File: config.mk
export PLATFORM = ihp-sg13g2
export DESIGN_NAME = gates_tt_seq
export DESIGN_NICKNAME = d
export VERILOG_FILES = /design/src/rtl/gates_tt_seq_pkg.sv /design/src/rtl/gates2.sv /design/src/rtl/gates_tt_seq.sv
export SDC_FILE = /design/constraint.sdc
export NUM_CORES = 1
export LEC_CHECK = 0
export ABC_AREA = 0
export BUFFER_PORTS_ARGS = -buffer_cell sg13g2_buf_2
export CAP_MARGIN = 30
export CORE_MARGIN = 20
export CORE_UTILIZATION = 50
export CTS_BUF_LIST = sg13g2_buf_4 sg13g2_buf_8
export CTS_CLUSTER_SIZE = 5
export DETAILED_ROUTE_END_ITERATION = 7
export HOLD_SLACK_MARGIN = 0.1
export PLACE_DENSITY = 0.79
export SKIP_CTS_REPAIR_TIMING = 1
export SYNTH_ARGS = -nofsm -noshare
export SYNTH_HDL_FRONTEND = slang
export SYNTH_SLANG_ARGS = --single-unit
File: constraint.sdc
create_clock -name clk -period 0.9 [get_ports clk]
set_input_delay 0 -clock clk [delete_from_list [all_inputs] [get_ports clk]]
set_output_delay 0 -clock clk [all_outputs]
set_load 0.05 [all_outputs]
File: src/rtl/gates_tt_seq_pkg.sv
`default_nettype none
// +--------------------------------------------------------------------------+
// | gates_tt_seq_pkg                                                         |
// | Shared FSM encoding and golden truth table for the gate-bank sweeper.    |
// | Revision: 1.0                                                            |
// +--------------------------------------------------------------------------+
package gates_tt_seq_pkg;

    localparam int c_state_w = 2;

    localparam logic [c_state_w-1:0] c_st_idle   = 2'd0;
    localparam logic [c_state_w-1:0] c_st_drive  = 2'd1;
    localparam logic [c_state_w-1:0] c_st_sample = 2'd2;
    localparam logic [c_state_w-1:0] c_st_done   = 2'd3;

    // Slot i = {and,nand,or,nor,xor,xnor} for a=i[1], b=i[0].
    localparam logic [23:0] TT_GOLD = 24'hA5A695;

    localparam logic [3:0][5:0] EXP = TT_GOLD;

endpackage
`default_nettype wire

File: src/rtl/gates2.sv
`default_nettype none
// +--------------------------------------------------------------------------+
// | gates2                                                                   |
// | Six-function 2-input gate bank: {and,nand,or,nor,xor,xnor}, MSB first.   |
// | Revision: 1.0                                                            |
// +--------------------------------------------------------------------------+
module gates2 (
    input  logic       i_a,
    input  logic       i_b,
    output logic [5:0] o_z
);

    assign o_z = {i_a & i_b, ~(i_a & i_b), i_a | i_b, ~(i_a | i_b), i_a ^ i_b, ~(i_a ^ i_b)};

endmodule
`default_nettype wire

File: src/rtl/gates_tt_seq.sv
`default_nettype none
// +--------------------------------------------------------------------------+
// | gates_tt_seq                                                             |
// | Sweeps the gates2 bank over all four input vectors and checks results.   |
// | Revision: 1.0                                                            |
// +--------------------------------------------------------------------------+
module gates_tt_seq
    import gates_tt_seq_pkg::*;
#(
    parameter int DWELL = 4
) (
    input  logic        clk,
    input  logic        reset_n,
    input  logic        start,
    input  logic        abort,
    input  logic [5:0]  inv_mask,
    output logic        busy,
    output logic        done,
    output logic        pass,
    output logic [3:0]  err_vec,
    output logic [23:0] tt
);

    localparam int              c_cw       = $clog2(DWELL + 1);
    localparam logic [c_cw-1:0] c_cnt_load = c_cw'(DWELL - 1);

    logic [c_state_w-1:0] r_state;
    logic [c_state_w-1:0] w_state_next;
    logic [1:0]           r_idx;
    logic [1:0]           w_idx_inc;
    logic [c_cw-1:0]      r_cnt;
    logic                 r_a;
    logic                 r_b;
    logic                 r_pass;
    logic [3:0]           r_err;
    logic [23:0]          r_tt;
    logic [5:0]           w_z;
    logic [5:0]           w_cap;
    logic                 w_mis;
    logic                 w_accept;
    logic                 w_last;
    logic [3:0]           w_err_next;
    logic [23:0]          w_tt_next;

    gates2 u_gates2 (
        .i_a (r_a),
        .i_b (r_b),
        .o_z (w_z)
    );

    assign w_cap     = w_z ^ inv_mask;
    assign w_mis     = (w_cap != EXP[r_idx]);
    assign w_accept  = start && !abort;
    assign w_last    = (r_idx == 2'd3);
    assign w_idx_inc = r_idx + 2'd1;

    always_comb begin
        w_err_next        = r_err;
        w_err_next[r_idx] = w_mis;
        w_tt_next         = r_tt;
        for (int i = 0; i < 4; i++) begin
            if (r_idx == 2'(i)) begin
                w_tt_next[6*i +: 6] = w_cap;
            end
        end
    end

    always_ff @(posedge clk or negedge reset_n) begin
        if (!reset_n) begin
            r_state <= c_st_idle;
        end else begin
            r_state <= w_state_next;
        end
    end

    always_comb begin
        w_state_next = r_state;
        case (r_state)
            c_st_idle:   if (w_accept) w_state_next = c_st_drive;
            c_st_drive: begin
                if (abort)              w_state_next = c_st_idle;
                else if (r_cnt == '0)   w_state_next = c_st_sample;
            end
            c_st_sample: begin
                if (abort)              w_state_next = c_st_idle;
                else if (w_last)        w_state_next = c_st_done;
                else                    w_state_next = c_st_drive;
            end
            default:                    w_state_next = c_st_idle;
        endcase
    end

    always_comb begin
        busy = 1'b0;
        done = 1'b0;
        case (r_state)
            c_st_drive, c_st_sample: busy = 1'b1;
            c_st_done:               done = 1'b1;
            default: ;
        endcase
    end

    // pass is resolved on entry to DONE so it is valid alongside the done pulse.
    always_ff @(posedge clk or negedge reset_n) begin
        if (!reset_n) begin
            r_idx  <= 2'd0;
            r_cnt  <= '0;
            r_a    <= 1'b0;
            r_b    <= 1'b0;
            r_pass <= 1'b0;
            r_err  <= 4'd0;
            r_tt   <= 24'd0;
        end else begin
            case (r_state)
                c_st_idle: begin
                    if (w_accept) begin
                        r_idx <= 2'd0;
                        r_cnt <= c_cnt_load;
                        r_a   <= 1'b0;
                        r_b   <= 1'b0;
                        r_err <= 4'd0;
                        r_tt  <= 24'd0;
                    end
                end
                c_st_drive: begin
                    if (!abort && r_cnt != '0) begin
                        r_cnt <= r_cnt - c_cw'(1);
                    end
                end
                c_st_sample: begin
                    if (!abort) begin
                        r_err <= w_err_next;
                        r_tt  <= w_tt_next;
                        if (w_last) begin
                            r_pass <= (w_err_next == 4'd0);
                        end else begin
                            r_idx <= w_idx_inc;
                            r_cnt <= c_cnt_load;
                            r_a   <= w_idx_inc[1];
                            r_b   <= w_idx_inc[0];
                        end
                    end
                end
                default: ;
            endcase
        end
    end

    assign pass    = r_pass;
    assign err_vec = r_err;
    assign tt      = r_tt;

endmodule
`default_nettype wire
# Word-level counts from Yosys, hierarchy flattened
# Cells that the tools add are included.
dict set report word_totals {
  reg_bits 38
  input_bits 10
  output_inout_bits 31
  elab_cells 99
}
dict set report op_classes {
  addsub 2
  order_cmp 2
  eq_ne 16
  muxes 39
  n_bitwise 8
  reduce_logical 21
}
# operator n
set ops {}
lappend ops {{two-way mux 24 bit} 2}
lappend ops {{case mux 24 bit (2 select lines)} 1}
lappend ops {{two-way mux 6 bit} 5}
lappend ops {{AND reduction 4 bit} 5}
lappend ops {{two-way mux 2 bit} 8}
lappend ops {{!= test 2 bit (second input constant)} 8}
lappend ops {{binary-select mux 6 bit (select 2 bit)} 1}
lappend ops {{two-way mux 3 bit} 4}
lappend ops {{case mux 3 bit (3 select lines)} 1}
lappend ops {{== test 2 bit (second input constant)} 4}
lappend ops {{two-way mux 1 bit} 8}
lappend ops {{two-way mux 4 bit} 2}
lappend ops {{case mux 4 bit (2 select lines)} 1}
lappend ops {{!= test 6 bit} 1}
lappend ops {{case mux 2 bit (3 select lines)} 1}
lappend ops {{AND reduction 3 bit} 2}
lappend ops {{nonzero test 3 bit} 2}
lappend ops {{bitwise XOR 6 bit} 1}
lappend ops {{AND reduction 5 bit} 1}
lappend ops {{bitwise mux 4 bit} 1}
lappend ops {{== test 2 x 1 -> 1 bit (second input constant)} 2}
lappend ops {{logical NOT 2 bit} 2}
lappend ops {{logical NOT 4 bit} 1}
lappend ops {{inverter 1 bit} 4}
lappend ops {{other kinds (17)} 20}

# Logic depth before layout (Yosys ltp)
# Gate-level depths: netlist (run 1).
dict set report depth {
  word_depth 7
  ltp_mapped 6
  mapped_depth_nobuf 5
}

# Hierarchy
# Synthesis (run 1) repeated with hierarchy kept, for this count alone.
dict set report unflattened {
  hier_cells 168
  hier_area_um2 3276.7
}
# module n_inst cells_per_inst area_each_um2 seq_area_each_um2
set by_module_without_submodules {}
lappend by_module_without_submodules {gates_tt_seq 1 162 3215.0 1763.6}
lappend by_module_without_submodules {gates2 1 6 61.7 0.0}

# Worst setup path after synthesis (run 1)
# OpenSTA, ideal clock, no wires.
dict set report synth_path {
  kind {register to register}
  start {register r_a}
  end {register r_tt[10] (netlist: tt[10])}
  setup_ns 0.123
  arrival_ns 0.849
  t_required_ns 0.777
  setup_slack_ns -0.072
  path_stages_with_launch 6
  n_path_buf 1
  synth_period_minus_slack_ns 0.972
  path_cell_list {dfrbpq_1 > buf_16 > nand2b_2 > or2_1 > a21oi_2 > mux2_1}
}
dict set report synth_between {
  elab_chain_len 6
}
# item line
set synth_lines {}
lappend synth_lines {{start: declaration} gates_tt_seq.sv:32} ;# logic r_a;
lappend synth_lines {{start signal: assignment} gates_tt_seq.sv:139} ;# r_a <= w_idx_inc[1];
lappend synth_lines {{bitwise AND 1 bit} gates2.sv:13} ;# assign o_z = {i_a & i_b, ~(i_a & i_b), i_a | i_b, ~(i_a | i_b), i_a ^ i_b, ~(i_a ^ i_b)};
lappend synth_lines {{inverter 1 bit} gates2.sv:13}
lappend synth_lines {{bitwise XOR 6 bit} gates_tt_seq.sv:51} ;# assign w_cap = w_z ^ inv_mask;
lappend synth_lines {{two-way mux 6 bit} gates_tt_seq.sv:62} ;# if (r_idx == 2'(i)) begin
lappend synth_lines {{two-way mux 24 bit} gates_tt_seq.sv:131} ;# if (!abort) begin
lappend synth_lines {{case mux 24 bit (2 select lines)} gates_tt_seq.sv:114} ;# case (r_state)
lappend synth_lines {{end signal: assignment} gates_tt_seq.sv:133} ;# r_tt <= w_tt_next;
lappend synth_lines {{end: declaration} gates_tt_seq.sv:36} ;# logic [23:0] r_tt;
# No other way between the ends. The select of a mux whose other input is x is not followed.
# A chain may end at the register's enable or synchronous reset.

# Worst setup path in the final report (run 1)
dict set report layout_path {
  start {register r_a}
  end {register r_tt[8] (netlist: tt[8])}
}
dict set report layout_between {
  elab_chain_len 6
}
# item line
set layout_lines {}
lappend layout_lines {{OR 1 bit} gates2.sv:13}
lappend layout_lines {{inverter 1 bit} gates2.sv:13}
lappend layout_lines {{bitwise XOR 6 bit} gates_tt_seq.sv:51}
lappend layout_lines {{two-way mux 6 bit} gates_tt_seq.sv:62}
lappend layout_lines {{two-way mux 24 bit} gates_tt_seq.sv:131}
lappend layout_lines {{case mux 24 bit (2 select lines)} gates_tt_seq.sv:114}
# No other way between the ends. The select of a mux whose other input is x is not followed.

==> summary by stage, run 1 <==
Global route
The initial antenna violation count is 0. The overflow left after global routing is 0. Across every metal layer, demand over resource in global routing totals 6.13%.

The pin count of the biggest net entering global routing is 9. The first-pass GRT wire length is 9380 um. The via count of the first global-routing pass was 1,402.

Hold path
In this run the most critical hold path is launched from abort. The type of the worst min-delay path is in -> reg.

Placement
The total cell area at the placement stage is 3720 um2. The congestion estimate from routability-driven global placement came to 0.514. The total of buffers placed on input and output ports is 40. The half-perimeter wire length of the detailed placement result is 4880 um. Once placement completed, the tool counted placed cells totaling 224.

Synthesis
The area of the mapped netlist is 3140 um2. After synthesis, the largest family of logic cells by area is simple AND/OR/NAND/NOR gates. The number of nets handed over by synthesis was 164.

In this run the mean area of a mapped cell was 20.4 um2. Synthesis produced 154 cells. The proportion of netlist area held by the largest area contributor is 56.1%. The number of distinct standard cells referenced by the synthesized netlist is 28. The mux share of post-synthesis cell area is 13.9%. The leading area contributor after synthesis is dfrbpq_1.

The share of synthesized area occupied by flip-flops and latches is 56.1%. In the post-synthesis netlist, the biggest area contributors are dfrbpq_1, mux2_1, nor2_1. After Yosys synthesis, and, or, nand and nor cells account for 14.5% of the synthesized area. The number of register bits inferred by synthesis is 36. The synthesized netlist devotes 8.14% of its cell area to compound gates. The count of warnings emitted by yosys is 1.

The xor and xnor area share after synthesis is 2.77%. In the synthesized netlist the dominant register cell turns out to be dfrbpq_1.

Cells and area
The growth of design area from synthesis to finish is 31.4%. Summing all non-filler instances in the final layout gives an area of 4130 um2. In the final layout, the share of cells above drive strength 1 is 38.2%.

After the last flow step, the layout net total stands at 249. The number of filler instances in the final layout is 268. Once layout is complete, the utilization of the core stands at 69.4%. The total inserted antenna cells is 0.

The number of standard cells in the layout, taps in and fillers out is 241. The commonest non-fill, non-tap cell in the layout is buf_2. Leaving out fill and tap cells, the most frequent cells in the layout are buf_2, dfrbpq_1, mux2_1.

Power and ir drop
The power per cell area is 880 nW/um2. The largest voltage drop on the vdd net is 0.00930 V. The standby leakage power is 147 nW.

Timing
The max-fanout violation count is 0. Once routing completed, OpenROAD measured the worst setup slack at -55.7 ps. The smallest hold slack is 102 ps. The final count of hold timing violations is 0. The final critical delay including setup and external delays is 956 ps. Across the routed clock network, the largest skew measured is 9.02 ps. The final count of pins violating max slew was 0.

In the finished design, the share of the clock period the worst path needs comes to 106%. The slew at the pin closest to its max-slew limit is 222 ps. The final count of negative-setup-slack endpoints is 21. Setup repair after global routing could not meet its margin everywhere. The achievable clock frequency is 1.05 GHz.

The normalized max-slew margin is 91.1%.

Die
The floorplan step defined a core boundary enclosing 5950 um2. The floorplan step defined a die boundary enclosing 14,200 um2. The number of ports placed on the die boundary is 41.

The height of the die is 119 um. The number of tap cells inserted is 0. In this run the core area contains 20 standard-cell rows. The initial cell density of the core is 52.8%. The die extent in x is 119 um.

Clock network
The clock transition time at the flip-flop clock pins of the worst setup and hold paths is 50 ps. TritonCTS built the clock tree. The number of clock buffers inserted by TritonCTS is 9.

In this run the deepest clock path goes through 2 buffers. The insertion delay to the later sink of the worst-skew pair is 230 ps. The H-tree was split into 3 levels.

The clock root buffer is buf_4. The TritonCTS sink count is 36.

Routing
The total wire length is 6260 um. The detail route stage leaves a number of antenna-violating nets equal to 0. For this run, design rule violations remaining after detail routing come to 0.

Detailed routing placed a total of 85 um of wire on Metal4. The first detailed-routing pass took 4 iterations. After detailed routing, the Metal3 layer carries 2760 um of wire. The routed layout has 1,379 vias. In the final routing, the length of wire on Metal2 measures 3410 um. In the routed layout, each cell is associated on average with a via count of 5.72. The post-detailed-route wirelength per cell is 26.0 um. The first routing iteration left 79 violations.

Critical path
The nature of the critical path startpoint is a flop. Of all nets on the critical path, the largest fanout is 5. STA classifies the critical path endpoint as a flop.

The worst register-to-register path begins at r_a$_DFFE_PN0P_. The launching element of the worst setup path is r_a$_DFFE_PN0P_. Data arrives at the worst endpoint at 1060 ps.

The data required time of the critical path is 1010 ps. The startpoint-to-endpoint class of the critical path is reg -> reg.

Run status
The final reports fail on setup timing. The flow ran to the end, but the final reports show violations.

Run
The number of max-cap violations is 0.
routing by layer:
metal / vias up / part of all wire (%) / global-route usage [%]
Metal5: - / 0 / 0
Metal2: 629 / 55 / 15.4
Metal4: 0 / 1.4 / 0.0681
Metal3: 20 / 44 / 9.75
Metal1: 730 / - / -
synthesized netlist by cell type, types with 2 or more instances:
library cell / n
dfrbpq_1: 36
mux2_1: 24
nor2_1: 19
o21ai_1: 10
nand2b_1: 8
a21oi_1: 5
nor2b_1: 5
nor3_1: 5
a21o_1: 4
inv_1: 4
nand2_1: 4
or2_1: 4
a21oi_2: 3
xnor2_1: 3
xor2_1: 3
and2_1: 2
buf_2: 2
buf_4: 2
nor4_1: 2
sequential cells by signal, indices dropped and copies added (netlist names):
| signal | flops |
|---|---|
| pass | 1 |
| r_cnt | 3 |
| err_vec | 4 |
| tt | 24 |
| r_a | 1 |
| r_idx | 1 |
| r_state | 2 |
area by class of cell:
class / count / area, um2 / share of cell area, %
Inverter: 5 / 29.0 / 0.703
Clock buffer: 9 / 131 / 3.16
Clock inverter: 4 / 21.8 / 0.527
Multi-Input combinational cell: 107 / 1310 / 31.6
Timing Repair Buffer: 80 / 869 / 21.1
Sequential cell: 36 / 1770 / 42.9
cells by family after synthesis:
group | Yosys count
buffers and inverters | 11
AO/OA/AOI/OAI | 24
multiplexers | 24
flip-flops | 36
XOR/XNOR | 6
AND/OR/NAND/NOR | 53
power breakdown:
part	internal, W	total, W	switching, W
clock	0.000379	0.000750	0.000371
combinational	0.000278	0.000562	0.000284
sequential	0.00228	0.00232	0.0000443
total	0.00293	0.00363	0.000699
worst paths after layout:
kind,slack (ps),cells after the start,endpoint
worst max-delay path,-60,5,tt[8]$_DFFE_PN0P_
worst min-delay path,100,3,r_state[0]$_DFFE_PN0P_
worst max register to register,-60,5,tt[8]$_DFFE_PN0P_
worst min register to register,280,2,r_cnt[2]$_DFFE_PN0P_
max in group asynchronous,220,3,tt[17]$_DFFE_PN0P_
min in group asynchronous,380,2,tt[0]$_DFFE_PN0P_
critical path: stages (launching register included):
cell	delay, ps
dfrbpq_2	210
nand2b_2	130
or2_1	120
a21oi_2	90
buf_4	130
mux2_1	160
metrics by stage:
stage	worst slack [ps]	TNS [ps]	power (W)
after floorplan	-50.3	-415	0.00263
after global placement	-9.55	-47.8	0.00278
after detailed placement	-62.0	-769	0.00281
after CTS	-86.1	-1410	0.00355
after global routing	-91.4	-1700	0.00375
final	-55.7	-692	0.00363
Power figures use the tool's default switching activity.
==> inputs of run 2 (changes only) <==
CORE_UTILIZATION = 51   (was 50)
PLACE_DENSITY = 0.77   (was 0.79)
clock period = 1.2 ns   (was 0.9 ns; I/O delays follow)
==> run 2 against run 1 <==
Net effect: the run now ends clean; die area decreased by 1.3%; first-iteration DRC count increased by 20%; register-to-register slack improved by 130 ps; critical path depth decreased by 1; sequential share of layout area increased by 5.0 points; utilization decreased by 7.1 points; largest cell class unchanged; non-clock buffer count decreased by 24; worst setup slack improved by 130 ps; fmax decreased by 15%; clock skew decreased by 3.5 ps.
==> summary by stage, run 2 (same netlist as run 1, synthesis figures left out) <==
Cells and area
In the layout the commonest cells are buf_2, dfrbpq_1, mux2_1. The post-layout utilization of the core is 62.3% (-7.1 points). The sequential cell area is 1760 um2 (-0.41%).

The layout cell share with drive strength beyond 1 is 25.8% (-12 points). The commonest non-fill, non-tap cell in the layout is buf_2. The total inserted antenna cells is 0 (unchanged). The growth of design area from synthesis to finish is 17.2%. The layout net count is 225 (-9.6%).

The number of filler instances in the final layout is 307 (+15%). The flip-flop count of the largest register, all copies and words added is 24 (unchanged). The multi-input gate area in the final layout is 1230 um2 (-5.6%).

Power and ir drop
The standby leakage power was 159 nW (+7.9%). The overall power consumption is 0.00261 W (-28%). The power per cell area is 708 nW/um2 (-20%). The largest voltage drop on the vdd net is 0.00449 V (-52%).

Global route
The overflow left after global routing was 0 (unchanged). The first-pass GRT wire length is 9190 um (-2.1%). The most used routing layer is Metal2.

The routing usage on Metal3 is 9.27% (-0.49 points). The pin count of the biggest net entering global routing came to 9 (unchanged). The overall fraction of global-route tracks in use is 6.22% (+0.088 points).

The via count of the first global-routing pass came to 1,338 (-4.6%). The Metal2 track demand over resource in global routing came to 16.6% (+1.1 points). The initial antenna violation count is 0 (unchanged).

The global-route track usage on Metal4 is 0% (-0.068 points).

Clock network
The root buffer cell chosen for the clock tree is buf_4. The maximum clock path buffer count was 2 (unchanged). The number of clock buffers inserted by TritonCTS is 9 (unchanged). The count of H-tree levels built during CTS is 3 (unchanged). The insertion delay to the later sink of the worst-skew pair was 230 ps (about the same).

TritonCTS built the clock tree. The TritonCTS sink count is 36 (unchanged). The clock transition time at the flip-flop clock pins of the worst setup and hold paths is 40 ps (about the same).

Timing
The final critical delay including setup and external delays is 1120 ps (+166 ps). The final count of negative-setup-slack endpoints was 0 (-100%). The ratio of final minimum period to clock period is 93.5% (-13 points). The max-fanout violation count is 0 (unchanged).

The slew at the pin closest to its max-slew limit is 257 ps (+34.8 ps). Setup repair after global routing left no endpoint under its margin. The normalized max-slew margin is 89.7% (-1.4 points). The final count of pins violating max slew came to 0 (unchanged).

The final total negative setup slack was 0 ps (+692 ps). The maximum clock skew at final layout is 5.48 ps (-3.54 ps). The final count of hold timing violations came to 0 (unchanged). The achievable clock frequency is 0.891 GHz (-15%).

Critical path
On the critical path the largest part of the delay comes from compound AO/OA/AOI/OAI gates. STA classifies the critical path startpoint as a flop. The largest driver fanout on the critical path was 8 (+3). Walking the worst path, the cells encountered are buf_1 > nand3_1 > a21oi_2 > mux2_1. The cell type of the slowest stage on the worst timing path is a21oi_2. The buffering stage count on the worst path with inverters included is 1 (unchanged). The delay of the slowest critical-path stage was 250 ps (+40 ps). By startpoint and endpoint, the worst setup path is classified as reg -> reg.

The data required time of the critical path is 1310 ps (+300 ps). The arrival time at the worst endpoint was 1230 ps (+170 ps). The worst setup path is captured at a flop.

Hold path
The type of the worst min-delay path is in -> async.

Die
The height of the die is 118 um (-0.66%). The core footprint is 5910 um2 (-0.61%). The initial cell density of the core is 53.1% (+0.32 points). The area of the die is 14,000 um2 (-1.3%). The number of tap cells inserted is 0 (unchanged).

The number of placement rows is 20 (unchanged). The number of ports placed on the die boundary came to 41 (unchanged). The die extent in x was 118 um (-0.66%).

Routing
The violation count after the first detailed-routing iteration is 95 (+20%). The number of design rule violations left after detail routing came to 0 (unchanged). The number of iterations in the first detailed-routing pass is 4 (unchanged). The number of vias per cell after detailed routing was 6.05 (+5.7%). The final antenna-violating net count is 0 (unchanged). The post-detailed-route wirelength per cell is 27.8 um (+6.9%). The via total after detailed routing is 1,313 (-4.8%). The total wire length was 6030 um (-3.8%).

Run status
The run finished with clean final reports.

Placement
The total of buffers placed on input and output ports is 40 (unchanged). The routability congestion estimate from global placement is 0.511 (-0.60%). The half-perimeter wire length of the detailed placement result is 4760 um (-2.5%).

Run
The number of max-cap violations is 0 (unchanged).
## run 2: changes by cell type in the layout (fill, tap and decap cells not counted), moves of 4 or more
cell and delta:
buf_8 -11, buf_1 -10, nor2_1 +8, nor2_2 -8
dfrbpq_1 +4, dfrbpq_2 -4
## run 2: path summary, 6_finish.rpt
check | startpoint | endpoint | slack, ps | cells after the start
max in group asynchronous | reset_n | tt[11]$_DFFE_PN0P_ | 910 | 2
worst min register to register | r_cnt[2]$_DFFE_PN0P_ | r_cnt[2]$_DFFE_PN0P_ | 280 | 2
worst min-delay path | reset_n | err_vec[3]$_DFFE_PN0P_ | 130 | 2
worst max-delay path | r_idx[0]$_DFFE_PN0P_ | tt[18]$_DFFE_PN0P_ | 80 | 4
min in group clk | inv_mask[0] | pass$_DFFE_PN0P_ | 130 | 5
worst max register to register | r_idx[0]$_DFFE_PN0P_ | tt[18]$_DFFE_PN0P_ | 80 | 4
## run 2: metal layers
| layer | wire length (um) | share of wire (%) |
|---|---|---|
| Metal5 | 4 | 0.066 |
| Metal4 | 120 | 2.0 |
| Metal3 | 2590 | 43 |
| Metal2 | 3310 | 55 |
## run 2: layout make-up
cell class	instances	area share, %
clock inverters	4	0.591
clock buffers	9	3.55
repair buffers	56	13.7
inverters	5	0.788
multi-input cells	107	33.5
flip-flops and latches	36	47.9
## run 2: report_power, final
group	switching [W]	internal, W
Sequential	0.0000392	0.00170
Combinational	0.000177	0.000126
Clock	0.000276	0.000284
## run 2: stage by stage
stage,cell area (um2),hold slack [ps],setup WS [ps],instances
4_1_cts,3640,64.9,67.3,214
3_5_place_dp,3480,266,76.6,201
6_report,3680,126,78.0,217
3_3_place_gp,3480,257,107,201
5_1_grt,3680,114,21.2,217
2_1_floorplan,3140,97.0,228,154
## run 2: worst register-to-register path, stage delays in order (launching register included)
cell      delay [ps]
dfrbpq_1         220
buf_1            190
nand3_1          130
a21oi_2          250
mux2_1           220
